--- config.mk ---
export PLATFORM = asap7
export DESIGN_NAME = clk_enable_gen
export DESIGN_NICKNAME = d
export VERILOG_FILES = /design/src/rtl/clk_enable_gen.sv
export SDC_FILE = /design/constraint.sdc
export NUM_CORES = 1
export LEC_CHECK = 0
export BUFFER_PORTS_ARGS = -buffer_cell BUFx2_ASAP7_75t_R
export CAP_MARGIN = 20
export CORE_MARGIN = 1.2
export CORE_UTILIZATION = 40
export CORNER = TC
export DETAILED_ROUTE_END_ITERATION = 10
export SYNTH_ARGS = -nofsm -noshare
export SYNTH_HDL_FRONTEND = slang
export SYNTH_SLANG_ARGS = --single-unit
export TNS_END_PERCENT = 100
--- constraint.sdc ---
# times in ps, capacitances in fF
create_clock -name clk -period 600 [get_ports clk]
set_input_delay 30 -clock clk [delete_from_list [all_inputs] [get_ports clk]]
set_output_delay 30 -clock clk [all_outputs]
set_load 1 [all_outputs]
--- src/rtl/clk_enable_gen.sv ---
// NCO-based fractional clock-enable generator with a software relock sequence.
// Optional macro CLKEN_GEN_ALIGN_EN adds an align input that zeroes all phase accumulators.
module clk_enable_gen #(
    parameter int                           CHANNELS    = 3,
    parameter int                           ACC_W       = 24,
    parameter int                           LOCK_CYCLES = 1024,
    parameter logic [CHANNELS*ACC_W-1:0]    INC_INIT    = '0
) (
    input  logic                clk,
    input  logic                reset,
    input  logic                inc_wr,
    input  logic [2:0]          inc_sel,
    input  logic [ACC_W-1:0]    inc_data,
`ifdef CLKEN_GEN_ALIGN_EN
    input  logic                align,
`endif
    output logic [CHANNELS-1:0] ce,
    output logic                lock,
    output logic                rst_out
);

    localparam int CNT_W = $clog2(LOCK_CYCLES);
    localparam logic [CNT_W-1:0] CNT_LAST = CNT_W'(LOCK_CYCLES - 1);

    logic [ACC_W-1:0] acc [CHANNELS];
    logic [ACC_W-1:0] inc [CHANNELS];
    logic [ACC_W:0]   sum [CHANNELS];
    logic [CNT_W-1:0] lock_cnt;
    logic             inc_hit;
    logic             align_clr;
    logic             phase_clr;

    // inc_wr is a single-cycle strobe with no ready: a write with an in-range
    // inc_sel is always accepted on that edge and restarts the lock sequence.
    assign inc_hit = inc_wr && (int'(inc_sel) < CHANNELS);

`ifdef CLKEN_GEN_ALIGN_EN
    assign align_clr = align;
`else
    assign align_clr = 1'b0;
`endif

    assign phase_clr = inc_hit || !lock || align_clr;

    always_comb begin
        for (int i = 0; i < CHANNELS; i++) begin
            sum[i] = {1'b0, acc[i]} + {1'b0, inc[i]};
        end
    end

    // lock is the whole relock state: low while counting, high once settled.
    always_ff @(posedge clk or posedge reset) begin
        if (reset) begin
            lock     <= 1'b0;
            lock_cnt <= '0;
        end else if (inc_hit) begin
            lock     <= 1'b0;
            lock_cnt <= '0;
        end else if (!lock) begin
            if (lock_cnt == CNT_LAST) begin
                lock <= 1'b1;
            end else begin
                lock_cnt <= lock_cnt + CNT_W'(1);
            end
        end
    end

    always_ff @(posedge clk or posedge reset) begin
        if (reset) begin
            rst_out <= 1'b1;
        end else begin
            rst_out <= ~lock;
        end
    end

    // Carry out of the accumulator is the strobe, registered one cycle late.
    always_ff @(posedge clk or posedge reset) begin
        if (reset) begin
            ce <= '0;
            for (int i = 0; i < CHANNELS; i++) begin
                acc[i] <= '0;
                inc[i] <= INC_INIT[i*ACC_W +: ACC_W];
            end
        end else begin
            for (int i = 0; i < CHANNELS; i++) begin
                if (inc_hit && (inc_sel == 3'(i))) begin
                    inc[i] <= inc_data;
                end
                if (phase_clr) begin
                    acc[i] <= '0;
                    ce[i]  <= 1'b0;
                end else begin
                    acc[i] <= sum[i][ACC_W-1:0];
                    ce[i]  <= sum[i][ACC_W];
                end
            end
        end
    end

endmodule

* Word-level counts from Yosys, hierarchy flattened *
Cells that the tools add are included.

word-level totals
  output and inout bits = 5
  word-level logic and storage cells = 41
  bits of input ports = 30
  register bits = 159

operators by class
  bitwise gates (word level) = 1
  magnitude comparators = 1
  reduce and logical (&&, ||, !) cells = 8
  mux-type cells = 12
  $add $sub $neg = 4
  equal/unequal tests = 5

operators by type and width
  cell                                                                          count
  24-bit by 24-bit adder with 25-bit output                                     3
  24-bit two-way mux                                                            3
  10-bit two-way mux                                                            3
  10-bit by 1-bit adder with 10-bit output, second input constant               1
  10-bit == test, second input constant                                         1
  1-bit two-way mux                                                             6
  1-bit logical AND                                                             4
  3-bit by 1-bit == test with 1-bit output, second input constant               1
  3-bit by 2-bit == test with 1-bit output, second input constant               1
  3-bit zero test                                                               1
  3-bit by 2-bit less-than comparator with 1-bit output, second input constant  1
  2-bit by 1-bit inequality test with 1-bit output, second input constant       1
  2-bit inequality test, second input constant                                  1
  2-bit AND reduction                                                           1
  1-bit zero test                                                               1
  1-bit logical OR                                                              1
  1-bit inverter                                                                1

* Depth between registers and ports, before layout *
Gate-level depths: netlist of the first run.

  depth after elaboration = 4
  mapped depth = 9
  depth with buffers taken out = 9

* Least setup slack after synthesis of the first run *
No wires, ideal clock.

  path kind = reg2reg
  start point = register inc[24] in the netlist's numbering
  end point = register acc[44] in the netlist's numbering
  setup time = 23.1 ps
  path buffers = 0
  data required time = 576.9 ps
  setup slack = 258.0 ps
  data arrival time = 318.9 ps
  clock period less this slack = 342.0 ps
  cell stages (with the launch flop) = 10
  path through = DFFASRHQNx1 NOR2x1 FAx1 MAJx2 MAJx2 OA221x2 OAI21x1 AO21x1 XNOR2x2 NOR2x1

between the ends
  cells in the longest elaborated chain, start to end = 2

ends and longest elaborated chain
  element                                    RTL line  source
  start: declaration                         26        logic [ACC_W-1:0] inc [CHANNELS];
  start signal: indexed assignment           82        inc[i] <= INC_INIT[i*ACC_W +: ACC_W];
  start signal: indexed assignment           87        inc[i] <= inc_data;
  24-bit by 24-bit adder with 25-bit output  47        sum[i] = {1'b0, acc[i]} + {1'b0, inc[i]};
  24-bit two-way mux                         89        if (phase_clr) begin
  end signal: indexed assignment             93        acc[i] <= sum[i][ACC_W-1:0];
  end: declaration                           25        logic [ACC_W-1:0] acc [CHANNELS];

Every way passes these cells.
A chain may end at the register's enable or synchronous reset.

* Worst setup path after layout of the first run *
  start point = register inc[49] in the netlist's numbering
  end point = register acc[62] in the netlist's numbering

The elaborated chain is that of the path after synthesis.

==> metrics.cfg, run 1 <==
[clock_network]
cts.sinks=159
cts_tree=done
cts_buffer_depth=2
cts_setup_buffers=0
cts_root_buf=BUFx4
insertion_delay_ps=88
clk_pin_slew_ps=17
cts_made_buffers=17
postCtsResizedCells=0
htreeDepth=4

[drt]
wirelength_um=3090
drcViolationCount=0
wl_per_cell_um=2.07
dr.first_iter.drc_count=233
vias_per_cell=7.10
ant_nets=0
dr.pass1.iters=4
vias=10600

[logic_synthesis]
syn_area_per_cell_um2=0.147
netlist_instances=1080
ys_seq_elements=159
yosysSeqAreaShare_pct=37.8
synth.distinct_cells=39
synthesis.area_um2=159
synth-async-reset-ratio_pct=100
ys.flop_type=DFFASRHQNx1
yosys_warnings=1

[floorplan]
die_h_um=22.4
core_um2=392
start_util_pct=40.7
pin_count=35
die_w_um=22.4
num_rows=73
dieArea_um2=500

[global_routing]
grt_max_degree=49
gr-total-overflow=0
grt_usage_pct=7.53
grt_pass1_wl_um=4910
first_global_vias=9610

[run_status]
run_status=finished clean

[critical_path]
worst-setup-path-type=reg -> reg
cp.arrival_ps=434
slowest_delay_ps=74
ff2ff_setup_slack_ps=234
critPathMaxFanout=4
crit_slowest_cell=DFFASRHQNx1
end_kind=flip-flop
cp_cell_sequence=INVx1 > FAx1 > MAJx2 > MAJx2 > OA21x2 > OR3x1 > AND2x2 > XNOR2x2 > AND2x2
r2r_start=inc[49]$_DFFE_PP0P_
path_buf_inv=1
critical_path.startpoint=inc[49]$_DFFE_PP0P_
critPathLaunchType=flip-flop
cp_top_family=adder cells
cp.required_ps=668

[placement]
io_buffers=34
gp_congestion=0.538
dp_hpwl_um=2270
pre_cts_slack_ps=238

[final_layout]
final_util_pct=46.4
fillerInstances=2027
multi_input_area_um2=94.7
regArea_um2=60.3
drive_gt1_share_pct=46.2
antenna_cells=0
area_growth_pct=14.1
nets=1368

[timing]
setup_slack_ps=234
rsz0062_at_grt=no
fin_crit_sh_pct=61.0
slew_viol_final=0
max_slew_margin_pct=44.9
finalCriticalPeriod_ps=366
skew_ps=6.08
clock.fmax_ghz=2.73
setup_violations=0
tns_ps=0
tightest_slew_ps=176
hold_viol=0

[job]
cap_violations=0

[pwr]
cellLeakagePower_nw=144
power_density_nw_per_um2=4980
peakVddDrop_mv=2.24

[hold_path]
worst_hold_path_type=in -> reg
hp-start=inc_data[23]

## power by group
group	internal, W	total (W)	switching [W]
registers	0.000269	0.000324	0.0000552
clock network	0.000160	0.000291	0.000130
logic	0.000157	0.000291	0.000133
## placed cells by master, fill, tap and decap left out, types with 37 or more instances in the layout
cell | Yosys | layout
MAJx2 | 41 | 41
BUFx2 | 32 | 105
XNOR2x2 | 52 | 52
DFFASRHQNx1 | 159 | 159
OA21x2 | 118 | 118
XOR2x2 | 77 | 77
OR2x2 | 46 | 46
INVx1 | 38 | 37
TIEHIx1 | 1 | 159
AND2x2 | 97 | 97
NAND2x1 | 138 | 138
AO21x1 | 38 | 38
## registers in the layout, summed over array words and instances, names as in the netlist
register	flops
rst_out	1
acc	72
lock_cnt	10
lock	1
ce	3
inc	72
## final cells by class
type	count	share of cell area, %
inverters	38	0.938
well taps	146	2.34
clock inverters	9	0.585
flip-flops and latches	159	33.2
clock buffers	23	2.46
tie cells	159	3.83
repair buffers	113	4.60
multi-input cells	847	52.1
## final timing paths
path	to	depth (start not counted)
setup / recovery	acc[62]$_DFF_PP0_	9
hold / removal	inc[71]$_DFFE_PP0P_	4
setup reg to reg	acc[62]$_DFF_PP0_	9
hold reg to reg	lock_cnt[9]$_DFFE_PP0P_	1
max in group asynchronous	acc[22]$_DFF_PP0_	6
min in group asynchronous	acc[7]$_DFF_PP0_	5
## timing repair
item	4_1_cts	5_1_grt
hold buffers	68	3
endpoints found under the hold margin	124	6
setup endpoints to repair	0	0
## logic make-up (layout without fill, tap and decap cells)
kind of cell / count (synthesis) / in the layout / synth area share [%]
AO/OA/AOI/OAI: 266 / 266 / 19.2
other: 1 / 159 / 0.0275
buffers and inverters: 73 / 183 / 2.67
adder cells (fa/ha/maj): 44 / 44 / 3.76
XOR/XNOR: 137 / 137 / 13.9
AND/OR/NAND/NOR: 400 / 400 / 22.6
flip-flops: 159 / 159 / 37.8
## synth_stat cells, types with 19 or more instances
library cell  number  area (um2)
OR2x2             46        4.02
MAJx2             41        5.38
NAND2x1          138        12.1
BUFx2             32        2.33
AND4x1            23        2.35
OA21x2           118        12.0
OR3x1             26        2.27
AO21x1            38        3.32
DFFASRHQNx1      159        60.3
XNOR2x2           52        8.34
INVx1             38        1.66
AND2x2            97        8.49
XOR2x2            77        12.3
AND3x1            29        2.54
OAI21x1           19        2.22
## metal layers
| metal | up-vias | wire [um] | global-route usage, % | share of wire [%] |
|---|---|---|---|---|
| M4 | 44 | 140 | 1.46 | 4.5 |
| M6 | 0 | 0 | 0 | 0 |
| M5 | 0 | 60 | 1.88 | 1.9 |
| M7 | - | 0 | 0 | 0 |
| M1 | 4057 | - | - | - |
| M3 | 338 | 1580 | 15.7 | 51 |
| M2 | 6168 | 1300 | 17.5 | 42 |
## worst reg2reg max path: cells and delay by family (launching register included)
| kind | cells | stage delay [ps] |
|---|---|---|
| AOI/OAI and AO/OA | 1 | 27 |
| buffers and inverters | 1 | 25 |
| and+or+nand+nor | 3 | 89 |
| DFF | 1 | 74 |
| xor gates and xnor gates | 1 | 28 |
| adders and majority gates | 3 | 102 |
## metrics by stage
step | instance area, um2 | cells | hold slack (ps) | power (W)
3_3_place_gp | 171 | 1391 | 52.5 | 0.000608
6_report | 182 | 1494 | 5.46 | 0.000906
2_1_floorplan | 166 | 1238 | 40.7 | 0.000581
5_1_grt | 182 | 1494 | 0.149 | 0.000938
3_5_place_dp | 171 | 1391 | 50.8 | 0.000609
4_1_cts | 182 | 1491 | 0.0895 | 0.000910
Note: power is estimated with default switching activity, not from simulation.
==> run 2: changes to the inputs <==
--- a/config.mk
+++ b/config.mk
@@ -5,6 +5,7 @@
 export SDC_FILE = /design/constraint.sdc
 export NUM_CORES = 1
 export LEC_CHECK = 0
+export ABC_AREA = 1
 export BUFFER_PORTS_ARGS = -buffer_cell BUFx2_ASAP7_75t_R
 export CAP_MARGIN = 20
 export CORE_MARGIN = 1.2
==> constraint.sdc (replaced) <==
# times in ps, capacitances in fF
create_clock -name clk -period 360 [get_ports clk]
set_input_delay 18 -clock clk [delete_from_list [all_inputs] [get_ports clk]]
set_output_delay 18 -clock clk [all_outputs]
set_load 1 [all_outputs]
==> run 2 against run 1 <==
  * Register-to-register slack worse by 200 ps
  * Sequential power rose by 66%
  * Final cell count rose by 25%
  * Critical path depth rose by 1
  * Via count grew 18%
  * Combinational power increased by 100%
  * Clock power rose by 110%
  * Wire length up 22%
  * Largest power group is now the clock network
  * Critical endpoint is now acc[64]$_DFF_PP0_
==> metrics.cfg, run 2 <==
[placement]
io_buffers=34  ; unchanged
gp_congestion=0.581  ; +8.1%
dp_hpwl_um=2870  ; +27%

[floorplan]
die_h_um=23.8  ; +6.5%
dieArea_um2=567  ; +13%
num_rows=78  ; +6.8%
pin_count=35  ; unchanged
start_util_pct=40.8  ; +0.18 points
core_um2=449  ; +15%
die_w_um=23.8  ; +6.5%

[critical_path]
end_kind=flip-flop
path_buf_inv=2  ; +1
crit_slowest_cell=DFFASRHQNx1
cp_cell_sequence=INVx1 > FAx1 > INVx1 > NAND3x1 > OAI21x1 > NAND2x1 > AO21x1 > NAND2x1 > AND2x2 > NOR2x1
r2r_cells=10  ; +1
r2r-end=acc[64]$_DFF_PP0_
slowest_delay_ps=70  ; -4 ps
cp.arrival_ps=386  ; -48 ps
critPathMaxFanout=4  ; unchanged
endpoint=acc[64]$_DFF_PP0_
critPathLaunchType=flip-flop
worst-setup-path-type=reg -> reg
r2r_start=inc[49]$_DFFE_PP0P_
cp_top_family=simple AND/OR/NAND/NOR gates
path_depth=10  ; +1
ff2ff_setup_slack_ps=34  ; -200 ps
critical_path.startpoint=inc[49]$_DFFE_PP0P_
cp.required_ps=420  ; -248 ps

[timing]
rsz0062_at_grt=no
slew_viol_final=0  ; unchanged
tns_ps=0  ; unchanged
tightest_slew_ps=188  ; +11.7 ps
fin_crit_sh_pct=90.5  ; +30 points
hold_viol=0  ; unchanged
max_slew_margin_pct=41.2  ; -3.7 points
finalCriticalPeriod_ps=326  ; -40.1 ps
clock.fmax_ghz=3.07  ; +12%
setup_violations=0  ; unchanged
skew_ps=7.75  ; +1.67 ps

[final_layout]
mostFrequentLayoutCells=NAND2x1 (221), NOR2x1 (192), DFFASRHQNx1 (159), TIEHIx1 (159), INVx1 (147)
antenna_cells=0  ; unchanged
drive_gt1_share_pct=25.3  ; -21 points
nets=1725  ; +26%
largestRegisters=acc (72), inc (72), lock_cnt (10)
area_growth_pct=13.7
final_common_cell=NAND2x1
final_util_pct=46.5  ; about the same

[drt]
wl_per_cell_um=2.02  ; -2.1%
ant_nets=0  ; unchanged
vias=12600  ; +18%
vias_per_cell=6.75  ; -4.9%
dr.pass1.iters=3  ; -1
wirelength_um=3760  ; +22%
dr.first_iter.drc_count=191  ; -18%
drcViolationCount=0  ; unchanged

[logic_synthesis]
yosysSeqAreaShare_pct=32.9  ; -5.0 points
yosys.area_share.simple_pct=26.0  ; +3.3 points
synth_top_cells_by_count=NAND2x1 (221), NOR2x1 (192), DFFASRHQNx1 (159), INVx1 (148), AOI21x1 (144)
synthAdderAreaFrac_pct=0.548  ; -3.2 points
syn_area_per_cell_um2=0.128  ; -13%
synth_comb_area_leader=simple AND/OR/NAND/NOR gates
synthesis.area_um2=183  ; +15%
synth_top_area_share_pct=32.9  ; -5.0 points
synth.distinct_cells=30  ; -23%
ys.flop_type=DFFASRHQNx1
yosys_warnings=1  ; unchanged
synth-async-reset-ratio_pct=100  ; unchanged
synth_top_area_cell=DFFASRHQNx1
synth-compound-area-share_pct=25.0  ; +5.8 points
synth_area_leaders=DFFASRHQNx1 (33%), NAND2x1 (11%), AOI21x1 (9.2%)
synthXorXnorAreaFrac_pct=9.44  ; -4.4 points
netlist_instances=1434  ; +33%
synth.most_common_cell=NAND2x1
ys_seq_elements=159  ; unchanged

[hold_path]
worst_hold_path_type=in -> reg

[clock_network]
cts_root_buf=BUFx8
cts_tree=done
insertion_delay_ps=83  ; -5 ps
htreeDepth=4  ; unchanged
clk_pin_slew_ps=14  ; -3 ps
cts_buffer_depth=2  ; unchanged
cts_setup_buffers=0  ; unchanged
hold_buffers=79  ; +16%
cts_made_buffers=17  ; unchanged
cts.sinks=159  ; unchanged
postCtsResizedCells=0  ; unchanged

[pwr]
cellLeakagePower_nw=160  ; +11%
power_density_nw_per_um2=8390  ; +68%
peakVddDrop_mv=5.37  ; +140%

[run_status]
run_status=finished clean

[global_routing]
grt_pass1_wl_um=5910  ; +20%
first_global_vias=11700  ; +22%
grt_max_degree=69  ; +41%
gr-total-overflow=0  ; unchanged
grt_usage_pct=8.31  ; +0.78 points

[job]
cap_violations=0  ; unchanged

[run 2: cell count changes in the layout (fill, tap and decap cells not counted), sizes merged, moves of 40 or more]
| cell | previous run | this run |
|---|---|---|
| NAND2 | 138 | 221 |
| OR2 | 46 | 0 |
| INV | 46 | 164 |
| OAI21 | 19 | 101 |
| AOI21 | 18 | 144 |
| AND2 | 97 | 45 |
| NOR2 | 17 | 194 |
| AO21 | 38 | 78 |
[run 2: where the power goes]
group | leakage [nW] | switching [W] | internal (W)
combinational | 123 | 0.000318 | 0.000271
clock | 10.9 | 0.000245 | 0.000380
sequential | 25.7 | 0.0000917 | 0.000446
[run 2: final cells by class]
cell class | instances | area, um2
tie cells | 159 | 6.95
multi-input cells | 1062 | 112
clock inverters | 10 | 1.09
well taps | 156 | 4.55
inverters | 155 | 6.93
repair buffers | 138 | 10.9
flip-flops and latches | 159 | 60.3
clock buffers | 22 | 6.27
fillers | 2395 | 241
[run 2: tightest hold or removal path, cell delays in order]
cell and delay, ps:
BUFx2 15, BUFx2 19, BUFx2 24, AO21x1 23
[run 2: metal layers]
layer / vias to the layer above / routed length (um) / global-route usage [%]
M1: 4954 / - / -
M2: 7145 / 1560 / 19.6
M3: 405 / 1910 / 17.0
M4: 56 / 217 / 1.62
M5: 0 / 83 / 2.26
M6: 0 / 0 / 0
M7: - / 0 / 0
[run 2: cells by family (layout without fill, tap and decap cells)]
kind of cell,Yosys count,count (layout)
simple gates,526,526
compound gates,422,422
xor+xnor,108,108
buf+inv,212,325
other cells,1,159
fa+ha+maj,6,6
flops,159,159
[run 2: through the flow]
stage               worst slack [ps]  hold WS, ps  total power, W  area (um2)  std cells
floorplan                       38.6         25.9         0.00106         190       1592
global route                    21.4        0.117         0.00182         209       1861
finish                          34.3         2.89         0.00175         209       1861
global placement                39.8         46.0         0.00110         195       1744
CTS                             32.1       0.0557         0.00176         208       1855
detailed placement              37.0         46.9         0.00111         195       1744
[run 2: how the worst min path moves through the flow]
stage	start	endpoint	slack [ps]	depth (start not counted)
floorplan	inc_data[12]	inc[36]$_DFFE_PP0P_	26	1
CTS	inc_data[12]	inc[36]$_DFFE_PP0P_	0.06	4
detailed placement	inc_data[1]	inc[25]$_DFFE_PP0P_	47	2
global placement	inc_data[1]	inc[25]$_DFFE_PP0P_	46	2
global route	inc_data[20]	inc[44]$_DFFE_PP0P_	0.1	4
finish	inc_data[20]	inc[44]$_DFFE_PP0P_	3	4
==> run 3: changes to the inputs <==
--- a/config.mk
+++ b/config.mk
@@ -6,13 +6,14 @@
 export NUM_CORES = 1
 export LEC_CHECK = 0
 export ABC_AREA = 1
-export BUFFER_PORTS_ARGS = -buffer_cell BUFx2_ASAP7_75t_R
+export BUFFER_PORTS_ARGS = -buffer_cell BUFx4_ASAP7_75t_R
 export CAP_MARGIN = 20
 export CORE_MARGIN = 1.2
 export CORE_UTILIZATION = 40
 export CORNER = TC
 export DETAILED_ROUTE_END_ITERATION = 10
+export GPL_ROUTABILITY_DRIVEN = 0
 export SYNTH_ARGS = -nofsm -noshare
 export SYNTH_HDL_FRONTEND = slang
 export SYNTH_SLANG_ARGS = --single-unit
-export TNS_END_PERCENT = 100
+export TNS_END_PERCENT = 1
==> run 3 against run 2 <==
  * Sequential cell count did not move
  * Via count grew 0.17%
  * Count of clock-buffer cells in the layout fell by 1
  * Clock skew is 4.0 ps higher
  * First-iteration DRC count up 6.8%
  * Final cell count decreased by 1.2%
  * Maximum frequency is 1.5% lower
  * Global-route usage about the same
  * Wire length is 0.53% higher
  * Setup slack worse by 4.8 ps
==> metrics.cfg, run 3 (same netlist as run 2, synthesis figures left out) <==
[critical_path]
critical_path.startpoint=inc[1]$_DFFE_PP0P_
crit_slowest_cell=DFFASRHQNx1
r2r_start=inc[1]$_DFFE_PP0P_
cp_top_family=simple AND/OR/NAND/NOR gates
critPathMaxFanout=4  ; unchanged
end_kind=flip-flop
cp_cell_sequence=INVx1 > FAx1 > INVx1 > NAND3x1 > OAI21x1 > NAND2x1 > AO21x1 > NAND2x1 > AND2x2 > NOR2x2
path_buf_inv=2  ; unchanged
cp.arrival_ps=389  ; +3 ps
slowest_delay_ps=69  ; about the same
worst-setup-path-type=reg -> reg
critPathLaunchType=flip-flop
cp.required_ps=419  ; -2 ps

[drt]
ant_nets=0  ; unchanged
drcViolationCount=0  ; unchanged
wl_per_cell_um=2.06  ; +1.8%
dr.first_iter.drc_count=204  ; +6.8%
vias=12600  ; +0.17%
vias_per_cell=6.84  ; +1.4%
dr.pass1.iters=4  ; +1
wirelength_um=3780  ; +0.53%

[clock_network]
htreeDepth=4  ; unchanged
cts_root_buf=BUFx8
cts_tree=done
cts_setup_buffers=0  ; unchanged
cts_made_buffers=17  ; unchanged
cts_buffer_depth=2  ; unchanged
clk_pin_slew_ps=14  ; about the same
insertion_delay_ps=87  ; +4 ps
cts.sinks=159  ; unchanged

[final_layout]
regArea_um2=60.3  ; unchanged
final_common_cell=NAND2x1
mostFrequentLayoutCells=NAND2x1 (221), NOR2x1 (192), DFFASRHQNx1 (159), TIEHIx1 (159), INVx1 (147)
final_cells=1838  ; -1.2%
area_growth_pct=13.8  ; about the same
nets=1702  ; -1.3%
largestRegisters=acc (72), inc (72), lock_cnt (10)
antenna_cells=0  ; unchanged
fillerInstances=2395  ; unchanged
drive_gt1_share_pct=24.3  ; -1.0 points
multi_input_area_um2=112  ; unchanged

[placement]
io_buffers=34  ; unchanged
dp_hpwl_um=2920  ; +1.7%
dpl.cell_count=1743  ; -0.057%

[floorplan]
dieArea_um2=567  ; unchanged
core_um2=449  ; unchanged
start_util_pct=40.8  ; unchanged
die_h_um=23.8  ; unchanged
pin_count=35  ; unchanged
die_w_um=23.8  ; unchanged
num_rows=78  ; unchanged

[timing]
tns_ps=0  ; unchanged
rsz0062_at_grt=no
slew_viol_final=0  ; unchanged
fin_crit_sh_pct=91.8  ; +1.3 points
tightest_slew_ps=157  ; -31.5 ps
clock.fmax_ghz=3.02  ; -1.5%
skew_ps=11.8  ; +4.04 ps
setup_violations=0  ; unchanged
finalCriticalPeriod_ps=331  ; +4.83 ps
max_slew_margin_pct=51.0  ; +9.8 points
hold_viol=0  ; unchanged

[global_routing]
gr-total-overflow=0  ; unchanged
grt_pass1_wl_um=5950  ; +0.54%
grt_max_degree=57  ; -17%
first_global_vias=11600  ; -1.0%
grt_usage_pct=8.35  ; +0.042 points

[run_status]
run_status=finished clean

[pwr]
peakVddDrop_mv=6.27  ; +17%
cellLeakagePower_nw=160  ; +0.17%
power_density_nw_per_um2=8350  ; -0.45%

[job]
cap_violations=0  ; unchanged

[hold_path]
worst_hold_path_type=in -> async

[run 3: cell types whose count changed in the layout (fill, tap and decap cells not counted), sizes merged]
cell	delta
CKINVDC	+4
INV	-3
BUF	-24
[run 3: worst min-delay path, cell delays in order]
cell and delay [ps]:
BUFx2 15, BUFx4 24, BUFx2 20, INVx4 49
[run 3: path summary, 6_finish.rpt]
check,to,slack [ps],cells past startpoint
max in group asynchronous,inc[32]$_DFFE_PP0P_,225,5
worst min register to register,rst_out$_DFF_PP1_,50,0
worst max register to register,acc[16]$_DFF_PP0_,29,10
min in group clk,inc[44]$_DFFE_PP0P_,5,3
worst min-delay path,acc[41]$_DFF_PP0_,4,4
worst max-delay path,acc[16]$_DFF_PP0_,29,10
[run 3: where the power goes]
part           leakage [nW]  internal [W]  total (W)  switching (W)
Combinational           123      0.000261   0.000574       0.000313
Clock                  10.9      0.000374   0.000629       0.000255
Sequential             25.7      0.000445   0.000541      0.0000952
[run 3: cell type report]
type | count | area share [%]
multi-input cells | 1062 | 53.5
well taps | 156 | 2.18
clock inverters | 11 | 1.03
clock buffers | 21 | 2.91
flip-flops and latches | 159 | 28.9
repair buffers | 115 | 4.81
tie cells | 159 | 3.33
inverters | 155 | 3.32
[run 3: repair_timing]
| action | in CTS | in global routing |
|---|---|---|
| hold buffers | 54 | 9 |
| endpoints found under the setup margin | 0 | 0 |
| gates resized for setup | 0 | 0 |
| endpoints found under the hold margin | 125 | 19 |
[run 3: through the flow]
stage | setup slack, ps | total power (W) | area [um2] | util, % | hold slack, ps
floorplan | 38.6 | 0.00106 | 190 | - | 25.9
global placement | 40.5 | 0.00110 | 196 | 43.6 | 49.4
detailed placement | 35.9 | 0.00111 | 196 | 43.6 | 46.7
CTS | 33.2 | 0.00175 | 208 | 46.3 | 1.02
global route | 17.8 | 0.00181 | 209 | 46.5 | 0.103
finish | 29.4 | 0.00174 | 209 | 46.5 | 3.59
[run 3: per-layer routing]
metal,routed length [um],track usage (%),up-vias
M1,-,-,4907
M2,1560,19.9,7170
M3,1930,17.0,449
M4,224,2.01,55
M5,70,1.86,0
M6,0,0,0
M7,0,0,-
